<file path="config.mk">
export PLATFORM = ihp-sg13g2
export DESIGN_NAME = adc_sample_framer
export DESIGN_NICKNAME = d
export VERILOG_FILES = /design/src/rtl/adc_sample_framer.sv
export SDC_FILE = /design/constraint.sdc
export NUM_CORES = 1
export LEC_CHECK = 0
export BUFFER_PORTS_ARGS = -buffer_cell sg13g2_buf_2
export CAP_MARGIN = 10
export CORE_MARGIN = 20
export CORE_UTILIZATION = 25
export DETAILED_ROUTE_END_ITERATION = 8
export PLACE_DENSITY_LB_ADDON = 0.08
export SKIP_LAST_GASP = 1
export SLEW_MARGIN = 0
export SYNTH_ARGS = -nofsm -noshare
export SYNTH_HDL_FRONTEND = slang
export SYNTH_SLANG_ARGS = --single-unit
export TNS_END_PERCENT = 50
</file>
<file path="constraint.sdc">
create_clock -name clk_i -period 4.8 [get_ports clk_i]
set_input_delay 0.24 -clock clk_i [delete_from_list [all_inputs] [get_ports clk_i]]
set_output_delay 0.24 -clock clk_i [all_outputs]
set_load 0.03 [all_outputs]
</file>
<file path="src/rtl/adc_sample_framer.sv">
// Decimates the offset-binary ADC stream to the sample rate, converts to two's complement,
// and queues samples with frame first/last tags behind a first-word-fall-through valid/ready FIFO.
module adc_sample_framer #(
    parameter int unsigned SAMPLE_BITS = 12,
    parameter int unsigned CLK_DIV     = 3125,
    parameter int unsigned FRAME_LEN   = 256,
    parameter int unsigned FIFO_DEPTH  = 16
) (
    input  logic                          clk_i,
    input  logic                          reset_i,
    input  logic                          enable_i,
    input  logic [SAMPLE_BITS-1:0]        adc_in_i,
    input  logic                          clear_overflow_i,
    output logic [SAMPLE_BITS-1:0]        m_data_o,
    output logic                          m_valid_o,
    input  logic                          m_ready_i,
    output logic                          m_first_o,
    output logic                          m_last_o,
    output logic                          overflow_o,
    output logic [$clog2(FIFO_DEPTH):0]   fill_level_o
);

    localparam int unsigned DivW  = $clog2(CLK_DIV);
    localparam int unsigned PosW  = $clog2(FRAME_LEN);
    localparam int unsigned AddrW = $clog2(FIFO_DEPTH);
    localparam int unsigned EntW  = SAMPLE_BITS + 2;

    logic [DivW-1:0]  div_cnt_q, div_cnt_d;
    logic [PosW-1:0]  frame_pos_q, frame_pos_d;
    logic [AddrW-1:0] wr_ptr_q, wr_ptr_d, rd_ptr_q, rd_ptr_d;
    logic [AddrW:0]   count_q, count_d;
    logic             overflow_q, overflow_d;
    logic [EntW-1:0]  mem_q [FIFO_DEPTH];

    logic            tick, pop, push, drop, full, pos_last;
    logic [EntW-1:0] wr_entry, head;

    always_comb begin
        tick     = enable_i && (div_cnt_q == DivW'(CLK_DIV - 1));
        full     = (count_q == (AddrW + 1)'(FIFO_DEPTH));
        pop      = (count_q != '0) && m_ready_i;
        // A full FIFO still accepts a tick when the head leaves in the same cycle.
        push     = tick && (!full || pop);
        drop     = tick && !push;
        pos_last = (frame_pos_q == PosW'(FRAME_LEN - 1));
        wr_entry = {~adc_in_i[SAMPLE_BITS-1], adc_in_i[SAMPLE_BITS-2:0],
                    (frame_pos_q == '0), pos_last};

        div_cnt_d = '0;
        if (enable_i && !tick) begin
            div_cnt_d = div_cnt_q + DivW'(1);
        end

        frame_pos_d = frame_pos_q;
        if (push) begin
            frame_pos_d = pos_last ? '0 : frame_pos_q + PosW'(1);
        end

        wr_ptr_d = push ? wr_ptr_q + AddrW'(1) : wr_ptr_q;
        rd_ptr_d = pop ? rd_ptr_q + AddrW'(1) : rd_ptr_q;

        count_d = count_q;
        if (push && !pop) begin
            count_d = count_q + (AddrW + 1)'(1);
        end else if (pop && !push) begin
            count_d = count_q - (AddrW + 1)'(1);
        end

        overflow_d = overflow_q;
        if (drop) begin
            overflow_d = 1'b1;
        end else if (clear_overflow_i) begin
            overflow_d = 1'b0;
        end
    end

    always_ff @(posedge clk_i) begin
        if (reset_i) begin
            div_cnt_q   <= '0;
            frame_pos_q <= '0;
            wr_ptr_q    <= '0;
            rd_ptr_q    <= '0;
            count_q     <= '0;
            overflow_q  <= 1'b0;
        end else begin
            div_cnt_q   <= div_cnt_d;
            frame_pos_q <= frame_pos_d;
            wr_ptr_q    <= wr_ptr_d;
            rd_ptr_q    <= rd_ptr_d;
            count_q     <= count_d;
            overflow_q  <= overflow_d;
        end
    end

    // Storage needs no reset: the pointers and count define which entries are live.
    always_ff @(posedge clk_i) begin
        if (push && !reset_i) begin
            mem_q[wr_ptr_q] <= wr_entry;
        end
    end

    always_comb begin
        head         = mem_q[rd_ptr_q];
        m_valid_o    = (count_q != '0);
        m_data_o     = m_valid_o ? head[EntW-1:2] : '0;
        m_first_o    = m_valid_o && head[1];
        m_last_o     = m_valid_o && head[0];
        overflow_o   = overflow_q;
        fill_level_o = count_q;
    end

endmodule
</file>
# After elaboration in Yosys (flattened, before gate mapping)
# Memories as Yosys holds them, arrays and structs flattened. A register that Yosys moved wholly into a read port is not among the register bits.
# Index checks and enable logic that the tools add are counted.
dict set report word_totals {
  inputBits 17
  output_inout_bits 21
  memories 1
  mem_bits_ro 0
  reg_bits 34
  latchBits 0
  ramBits 224
}
dict set report classes {
  eq_ne 3
  mul 0
  muxes 10
  shift 0
  reduce_logical 21
  bitwise_logic 2
  add_sub_neg 6
  div 0
  order_cmp 0
}
# memory words width rd rd_ports_with_merged_regs wr line
set memory_table {}
lappend memory_table {mem_q 16 14 1 1 1 33} ;# logic [EntW-1:0] mem_q [FIFO_DEPTH];
# op n
set op_table {}
lappend op_table {{$add 12x1->12 const B} 1}
lappend op_table {{$eq 12x12->1 const B} 1}
lappend op_table {{$mux 12} 1}
lappend op_table {{$logic_and 1x1->1} 10}
lappend op_table {{$mux 5} 2}
lappend op_table {{$add 4x1->4 const B} 2}
lappend op_table {{$add 8x1->8 const B} 1}
lappend op_table {{$eq 8x8->1 const B} 1}
lappend op_table {{$logic_not 8->1} 1}
lappend op_table {{$mux 4} 2}
lappend op_table {{$mux 8} 1}
lappend op_table {{$add 5x1->5 const B} 1}
lappend op_table {{$eq 5x5->1 const B} 1}
lappend op_table {{$logic_not 1->1} 5}
lappend op_table {{$reduce_bool 5->1} 1}
lappend op_table {{$sub 5x1->5 const B} 1}
lappend op_table {{$mux 1} 4}
lappend op_table {{$reduce_bool 2->1} 2}
lappend op_table {{$not 1->1} 2}
lappend op_table {{$reduce_or 2->1} 1}
lappend op_table {{$logic_or 1x1->1} 1}

# Logic depth before layout (Yosys ltp)
# Gate-level depths: netlist of run 1.
dict set report logic_depth {
  word_depth 8
  depth_mapped 11
}

# Worst setup path before layout of run 1
# OpenSTA, ideal clock, no wires.
dict set report synth_path {
  path_type {reg-to-output}
  start {register with a tool-made name}
  end {output m_data_o[10]}
  arrival_time_ns 1.416
  n_path_buf 3
  slack_ns 3.144
  stages_incl_launch_ff 7
  cell_sequence {dfrbpq_1 > buf_1 > buf_2 > buf_1 > mux4_1 > mux4_1 > and2_1}
}
# element line
set synth_lines {}
lappend synth_lines {{end: declaration} 14} ;# output logic [SAMPLE_BITS-1:0] m_data_o,

==> results of run 1 <==
flip-flops by register name, indices dropped and copies added (netlist names), named ones only:
register      count
fill_level_o      5
div_cnt_q        12
frame_pos_q       8
overflow_o        1
mem_q           224
wr_ptr_q          4
rd_ptr_q          4
critical path: stages (launching register included):
cell      delay [ns]
dfrbpq_1        0.34
buf_1           0.27
buf_1           0.29
buf_1           0.35
mux4_1          0.34
mux4_1          0.23
and2_1          0.10
buf_2           0.11
stage by stage:
| step | instance area, sq um | std cells | hold slack [ns] |
|---|---|---|---|
| 2_1_floorplan | 24300 | 1146 | 0.262 |
| 3_3_place_gp | 24200 | 1172 | 0.272 |
| 3_5_place_dp | 24200 | 1172 | 0.277 |
| 4_1_cts | 26400 | 1222 | 0.0903 |
| 5_1_grt | 26400 | 1222 | 0.0887 |
| 6_report | 26400 | 1222 | 0.133 |
worst min-delay path by stage:
stage,from,to,slack [ns],depth (start not counted)
6_report,adc_in_i[11],mem_q[5][13]$_DFFE_PP_,0.13,2
3_3_place_gp,mem_q[1][13]$_DFFE_PP_,mem_q[1][13]$_DFFE_PP_,0.27,2
4_1_cts,adc_in_i[11],mem_q[5][13]$_DFFE_PP_,0.09,2
5_1_grt,adc_in_i[11],mem_q[5][13]$_DFFE_PP_,0.09,2
2_1_floorplan,mem_q[6][0]$_DFFE_PP_,mem_q[6][0]$_DFFE_PP_,0.26,2
3_5_place_dp,mem_q[9][0]$_DFFE_PP_,mem_q[9][0]$_DFFE_PP_,0.28,2
layout make-up:
type,instances,area (sq um)
Clock buffer,49,2220
Clock inverter,1,7.26
Fill cell,5682,61800
Inverter,6,32.7
Multi-Input combinational cell,515,8420
Sequential cell,262,12800
Tie cell,262,1900
Timing Repair Buffer,127,991
cell families (layout without fill, tap and decap cells):
kind of cell | Yosys count | after routing
AO/OA/AOI/OAI | 58 | 58
flip-flops | 262 | 262
XOR/XNOR | 28 | 28
buffers and inverters | 107 | 183
multiplexers | 249 | 249
other | 1 | 262
AND/OR/NAND/NOR | 180 | 180
cell usage in the layout (no fill, tap or decap), types with 17 or more instances in the layout:
cell	n
buf_16	49
nand3_1	21
tiehi	262
nand2_1	58
nor2_1	41
buf_2	38
and2_1	18
mux4_1	70
xor2_1	17
mux2_1	179
buf_1	89
o21ai_1	50
dfrbpq_1	262
power groups by stage:
stage | clock, mW | combinational, mW | sequential (mW)
after floorplan | 0 | 0.305 | 3.03
after global placement | 0 | 0.406 | 3.04
after detailed placement | 0 | 0.405 | 3.04
after CTS | 2.26 | 0.406 | 3.01
after global routing | 2.34 | 0.436 | 3.01
final | 2.22 | 0.392 | 3.01
metal layers:
metal   up-vias  GRT usage  part of all wire
Metal2     3229      0.118              0.51
Metal3       15     0.0906              0.48
Metal4        2   0.000256            0.0023
Metal5        -          0          0.000089
Metal1     3861          -                 -
==> results.cfg, run 1 <==
[logic_synthesis]
synth-xor-area-share = 0.0181
synth.most_common_cell = dfrbpq_1
ys_seq_area_frac = 0.572
yosys.area_share.simple = 0.0693
syn_area_per_cell_sq_um = 25.4
synth.distinct_cells = 34
synthesis.instances = 885
synth_seq_cells = 262
yosysTopAreaCellShare = 0.572
syn_area_sq_um = 22400
synthTopCellsByCount = 262 x dfrbpq_1, 179 x mux2_1, 70 x mux4_1, 59 x buf_1, 58 x nand2_1
synthMuxAreaShare = 0.263
synth_warnings = 1
ys.flop_type = dfrbpq_1
synth_top_area_cell = dfrbpq_1
synth_compound_area_frac = 0.0239
synth.area.top_cells = dfrbpq_1 57%, mux2_1 14%, mux4_1 12%, o21ai_1 2.0%, buf_1 1.9%
synth_comb_area_leader = multiplexers

[routing]
firstDrtPassIters = 4
wl_metal4_um = 105
drtIter0Drc = 208
via_per_inst = 5.82
metal2_length_mm = 23.1
drc = 0
antenna_left = 0
wl_mm = 44.9
dr_wl_metal3_mm = 21.7
vias = 7107
wire_per_inst_um = 36.7

[finish]
antenna_cells = 0
final_nets = 1233
drive_above_1_share = 0.0745
area_growth_pct = 17.6
finish.utilization = 0.299

[sta]
hold_viol_final = 0
period_minus_slack_ns = 2.55
grt_setup_unrepaired = no
post-route-period-util = 0.532
maxSlewViolCount = 0
tightest_slew_ns = 0.777
tns_ns = 0
drv_fanout = 0
setup_ws_ns = 2.25
setup_violations = 0
clock-skew-final_ns = 0.00593
slew_headroom = 0.690
fmax_ghz = 0.392

[critical_path]
rr_worst_depth = 9
worstPathArrival_ns = 2.31
critPathCaptureType = output port
timing_worst_setup_path_type = reg -> out
ff2ff_setup_slack_ns = 2.26
cp_data_required_time_ns = 4.56
crit_path_max_fanout = 8
worstReg2RegEnd = mem_q[10][9]$_DFFE_PP_
r2r_start = div_cnt_q[4]$_SDFF_PP0_
cp-start-kind = flip-flop
endpoint = m_data_o[8]

[power_and_ir_drop]
power.internal_mw = 4.66
clkPwrFrac = 0.395
p_sw_mw = 0.968
p_per_area_nw_per_um2 = 213
seqPwrFrac = 0.535
report.power.total_mw = 5.63
leakage_nw = 4000
swShare = 0.172
vdd_drop_max_v = 0.00520
pwr-share-comb = 0.070

[clocking]
cts.path.max_buffers = 3
cts_buffers = 42
postCtsSetupBuffers = 0
htreeDepth = 3
clk_latency_ns = 0.27
cts_tree = done
cts_sinks = 262
cts_resized = 0
cts.root.buffer_cell = buf_16
cts_hold_buf = 0
clkTransAtPathRegs_ns = 0.02

[die]
die_h_um = 340
start_util = 0.255
die_area_sq_um = 115000
nWellTaps = 0
core-area_sq_um = 88200
placementRows = 78
io_pins = 38
die_x_um = 340

[placed_design]
gp_congestion = 0.481
dp_hpwl_mm = 32.2
dpl_worst_slack_ns = 2.17
numPortBuffers = 37

[global_route]
grt_overflow_total = 0
grt_start_max_net_pins = 9
grt_util_all_layers = 0.0516
grt_antenna_before_repair = 0
grt_first_pass_wirelength_mm = 65.3
grt_pass1_vias = 7940

[job]
maxCapViolCount = 0

[run_status]
status = completed

[hold_path]
hp-class = in -> reg
(Power assumes the default switching activity.)
==> run 2, diff against run 1 <==
Clock period 4.8 ns to 2.3 ns, I/O delays scaled along.
==> run 2 against run 1 <==
  * Clock skew fell by 0.0017 ns
  * Non-clock buffer count rose by 26
  * Sequential share of layout area fell by 0.54 points
  * Final cell count rose by 2.1%
  * Register-to-register slack got worse by 2.0 ns
  * Die area did not move
  * First-iteration DRC count rose by 34%
  * Routed wire length fell by 0.82%
  * Sequential power rose by 110%
  * Largest power group unchanged
==> results.cfg, run 2 (synthesis results as in run 1) <==
[sta]
tns_ns = 0
setup_violations = 0
drv_fanout = 0
fmax_ghz = 0.496
grt_setup_unrepaired = no
slew_headroom = 0.833
clock-skew-final_ns = 0.00427
period_minus_slack_ns = 2.02
hold_viol_final = 0
setup_ws_ns = 0.284
tightest_slew_ns = 0.418
fin_hold_ws_ns = 0.0716
post-route-period-util = 0.876
maxSlewViolCount = 0

[finish]
final_nets = 1259
instances_no_fill = 1248
finish.utilization = 0.303
area_growth_pct = 19.0
reg_top3 = mem_q (224), div_cnt_q (12), frame_pos_q (8)
multi_input_comb_area_sq_um = 8420
largest_register_ffs = 224
regArea_sq_um = 12800
antenna_cells = 0
layout_common_cells = 262 x dfrbpq_1, 262 x tiehi, 179 x mux2_1
drive_above_1_share = 0.0873
largest-register = mem_q
n_fill_cell = 5713

[die]
core-area_sq_um = 88200
die_h_um = 340
io_pins = 38
placementRows = 78
start_util = 0.255
die_area_sq_um = 115000
nWellTaps = 0
die_x_um = 340

[global_route]
grt_overflow_total = 0
grt_start_max_net_pins = 9
grt_first_pass_wirelength_mm = 65.7
grt_antenna_before_repair = 0
grt_util_all_layers = 0.0513
grt_pass1_vias = 8260

[hold_path]
worstHoldPathCells = 2
hp-class = in -> reg

[power_and_ir_drop]
swShare = 0.170
pwr-share-comb = 0.071
seqPwrFrac = 0.536
vdd_drop_max_v = 0.0111
p_per_area_nw_per_um2 = 439
clkPwrFrac = 0.393
leakage_nw = 3980
power.internal_mw = 9.73
p_sw_mw = 2.00

[critical_path]
rr_worst_depth = 7
cp-start-kind = flip-flop
critPathCaptureType = flip-flop
cp_data_required_time_ns = 2.45
worstPathArrival_ns = 2.17
timing_worst_setup_path_type = reg -> reg
crit_path_max_fanout = 7

[job]
maxCapViolCount = 0

[routing]
drtIter0Drc = 278
wl_mm = 44.5
firstDrtPassIters = 4
via_per_inst = 5.74
top_layer_used = Metal4
antenna_left = 0
wire_per_inst_um = 35.6
drc = 0
wl_metal4_um = 132
vias = 7163
metal2_length_mm = 23.1
dr_wl_metal3_mm = 21.2

[placed_design]
numPortBuffers = 37
place_inst = 1195
dpl_worst_slack_ns = 0.268
gp_congestion = 0.482
dp_hpwl_mm = 31.9

[clocking]
cts_buffers = 42
cts.path.max_buffers = 3
postCtsSetupBuffers = 0
clkTransAtPathRegs_ns = 0.03
cts_sinks = 262
clk_latency_ns = 0.27
cts_tree = done
htreeDepth = 3
cts.root.buffer_cell = buf_16

[run_status]
status = completed
run 2: changes by cell type in the layout (fill, tap and decap cells not counted), sizes merged:
cell | before | now
buf | 176 | 199
dlygate4sd3 | 0 | 3
run 2: power by group through the flow:
stage / clock, mW / sequential, mW / combinational, mW
floorplan: 0 / 6.33 / 0.637
CTS: 4.70 / 6.29 / 0.859
global placement: 0 / 6.34 / 0.864
detailed placement: 0 / 6.34 / 0.854
global route: 4.88 / 6.30 / 0.924
finish: 4.61 / 6.29 / 0.835
run 2: metrics by stage:
step / area, sq um / power [mW]
6_report: 26700 / 11.7
5_1_grt: 26700 / 12.1
4_1_cts: 26700 / 11.9
3_5_place_dp: 24400 / 7.20
3_3_place_gp: 24400 / 7.21
2_1_floorplan: 24300 / 6.96
run 2: final timing paths:
path                                              start                     end  slack, ns
worst min register to register    mem_q[1][1]$_DFFE_PP_   mem_q[1][1]$_DFFE_PP_       0.28
worst min-delay path                        adc_in_i[8]  mem_q[6][10]$_DFFE_PP_       0.07
worst max register to register  div_cnt_q[0]$_SDFF_PP0_  mem_q[11][4]$_DFFE_PP_       0.28
worst max-delay path            div_cnt_q[0]$_SDFF_PP0_  mem_q[11][4]$_DFFE_PP_       0.28
run 2: area by class of cell:
type / count / share of cell area
tie cells: 262 / 0.0712
inverters: 6 / 0.00122
multi-input cells: 515 / 0.315
flip-flops and latches: 262 / 0.481
clock inverters: 1 / 0.000272
clock buffers: 49 / 0.0832
repair buffers: 153 / 0.0483
run 2: worst max-delay path, cell delays in order (launching register included):
cell and delay [ns]:
dfrbpq_1 0.23, nor2_2 0.07, nand4_1 0.21, nor4_2 0.38, buf_1 0.20, nand4_1 0.38, buf_1 0.26, mux2_1 0.17
run 2: timing repair:
| item | in CTS | in global routing |
|---|---|---|
| setup endpoints to repair | 0 | 0 |
| gates resized for setup | 0 | 0 |
| hold buffers | 3 | 0 |
| hold endpoints to repair | 7 | 0 |
run 2: metal layers:
layer   vias to the layer above  global-route usage
Metal2                     3247               0.117
Metal5                        -                   0
Metal3                       17              0.0905
Metal4                        0                   0
Metal1                     3899                   -
==> run 3, diff against run 2 <==
--- a/config.mk
+++ b/config.mk
@@ -13,2 +13,3 @@
 export PLACE_DENSITY_LB_ADDON = 0.08
+export REMOVE_ABC_BUFFERS = 1
 export SKIP_LAST_GASP = 1
--- a/constraint.sdc
+++ b/constraint.sdc
@@ -3,2 +3,2 @@
 set_output_delay 0.115 -clock clk_i [all_outputs]
-set_load 0.03 [all_outputs]
+set_load 0.05 [all_outputs]
==> run 3 against run 2 <==
  * Register-to-register slack improved by 0.05 ns
  * Sequential cell count unchanged
  * Final cell count is essentially flat
  * Sequential share of layout area down 0.052 points
  * Total power up 0.35%
  * Worst hold slack got worse by 0.018 ns
  * Combinational power rose by 5.3%
  * Non-clock buffer count up 1
  * Sequential power about the same
  * Largest cell class unchanged
  * Highest routed layer unchanged
==> results.cfg, run 3 (synthesis results as in run 1) <==
[power_and_ir_drop]
clkPwrFrac = 0.392
leakage_nw = 3990
vdd_drop_max_v = 0.00433
p_per_area_nw_per_um2 = 440
p_sw_mw = 2.04
seqPwrFrac = 0.534
swShare = 0.173
power.internal_mw = 9.73
pwr-share-comb = 0.075

[die]
placementRows = 78
die_h_um = 340
nWellTaps = 0
die_x_um = 340
start_util = 0.255
core-area_sq_um = 88200
die_area_sq_um = 115000
io_pins = 38

[placed_design]
dpl_worst_slack_ns = 0.274
numPortBuffers = 37
gp_congestion = 0.488
dp_hpwl_mm = 32.4

[finish]
antenna_cells = 0
reg_top3 = mem_q (224), div_cnt_q (12), frame_pos_q (8)
finish.utilization = 0.303
largest-register = mem_q
layout_common_cells = 262 x dfrbpq_1, 262 x tiehi, 179 x mux2_1
area_growth_pct = 19.1
drive_above_1_share = 0.0857
final_nets = 1260
largest_register_ffs = 224

[sta]
fmax_ghz = 0.510
period_minus_slack_ns = 1.96
setup_ws_ns = 0.337
setup_violations = 0
tns_ns = 0
maxSlewViolCount = 0
slew_headroom = 0.843
drv_fanout = 0
tightest_slew_ns = 0.393
grt_setup_unrepaired = no
post-route-period-util = 0.853
hold_viol_final = 0
clock-skew-final_ns = 0.00502

[critical_path]
critPathCaptureType = flip-flop
cp_data_required_time_ns = 2.45
cpPeakStageDelay_ns = 0.36
crit_path_max_fanout = 8
ff2ff_setup_slack_ns = 0.34
crit_chain = and2_1 -> nand4_1 -> nor4_2 -> buf_2 -> nand3_1 -> buf_1 -> mux2_1
cp-start-kind = flip-flop
worstReg2RegEnd = mem_q[1][12]$_DFFE_PP_
critical-path-top-delay-family = simple AND/OR/NAND/NOR gates
critPathBufInv = 2
slowest_stage = nor4_2
worstPathArrival_ns = 2.12
timing_worst_setup_path_type = reg -> reg
r2r_start = div_cnt_q[4]$_SDFF_PP0_
rr_worst_depth = 7

[global_route]
grt_start_max_net_pins = 9
grt_antenna_before_repair = 0
grt_util_all_layers = 0.0517
grt_overflow_total = 0
grt_first_pass_wirelength_mm = 66.0
grt_pass1_vias = 8133

[clocking]
cts_buffers = 42
cts_resized = 0
cts.root.buffer_cell = buf_16
cts_tree = done
clk_latency_ns = 0.27
cts_sinks = 262
clkTransAtPathRegs_ns = 0.02
cts.path.max_buffers = 3
htreeDepth = 3

[routing]
antenna_left = 0
wire_per_inst_um = 35.9
dr_wl_metal3_mm = 22.0
wl_mm = 44.9
drc = 0
vias = 7155
firstDrtPassIters = 4
via_per_inst = 5.73
wl_metal4_um = 262
drtIter0Drc = 190
metal2_length_mm = 22.6

[hold_path]
worstHoldPathCells = 2
hp-class = in -> reg
min_to = mem_q[11][8]$_DFFE_PP_
hold_start = adc_in_i[6]

[run_status]
status = completed

[job]
maxCapViolCount = 0
run 3: changes by cell type in the layout (fill, tap and decap cells not counted), sizes merged:
cell / change
dlygate4sd3: +1
run 3: worst max-delay path by stage:
| stage | start | endpoint | slack [ns] | cells past startpoint |
|---|---|---|---|---|
| 2_1_floorplan | fill_level_o[0]$_SDFFE_PP0P_ | mem_q[11][10]$_DFFE_PP_ | 0.05 | 5 |
| 5_1_grt | div_cnt_q[4]$_SDFF_PP0_ | mem_q[1][13]$_DFFE_PP_ | 0.1 | 7 |
| 3_5_place_dp | div_cnt_q[4]$_SDFF_PP0_ | mem_q[1][10]$_DFFE_PP_ | 0.27 | 7 |
| 3_3_place_gp | div_cnt_q[4]$_SDFF_PP0_ | mem_q[1][7]$_DFFE_PP_ | 0.27 | 7 |
| 4_1_cts | flip-flop | m_data_o[6] | 0.26 | 5 |
| 6_report | div_cnt_q[4]$_SDFF_PP0_ | mem_q[1][12]$_DFFE_PP_ | 0.34 | 7 |
run 3: metrics by stage:
stage / cells / power [mW] / hold slack (ns) / cell area [sq um]
2_1_floorplan: 1045 / 6.98 / 0.168 / 23200
3_3_place_gp: 1195 / 7.25 / 0.272 / 24400
3_5_place_dp: 1195 / 7.25 / 0.277 / 24400
4_1_cts: 1249 / 11.9 / 0.000472 / 26700
5_1_grt: 1249 / 12.2 / 0.00873 / 26700
6_report: 1249 / 11.8 / 0.0533 / 26700
run 3: what timing repair did:
action	in CTS	in global routing
hold endpoints to repair	6	0
setup buffers	0	0
hold buffers	4	0
run 3: area by class of cell:
type	count	area [sq um]
clock buffers	49	2220
clock inverters	1	7.26
fillers	5678	61400
inverters	6	32.7
multi-input cells	515	8420
flip-flops and latches	262	12800
tie cells	262	1900
repair buffers	154	1320
run 3: per-layer routing:
layer | track usage | share of wire
Metal2 | 0.117 | 0.50
Metal3 | 0.0917 | 0.49
Metal4 | 0 | 0.0058
Metal5 | 0 | 0
run 3: power by group through the flow:
stage / combinational [mW] / clock (mW) / sequential, mW
finish: 0.879 / 4.61 / 6.28
global route: 0.992 / 4.88 / 6.28
CTS: 0.918 / 4.71 / 6.28
detailed placement: 0.912 / 0 / 6.33
global placement: 0.919 / 0 / 6.33
floorplan: 0.547 / 0 / 6.43
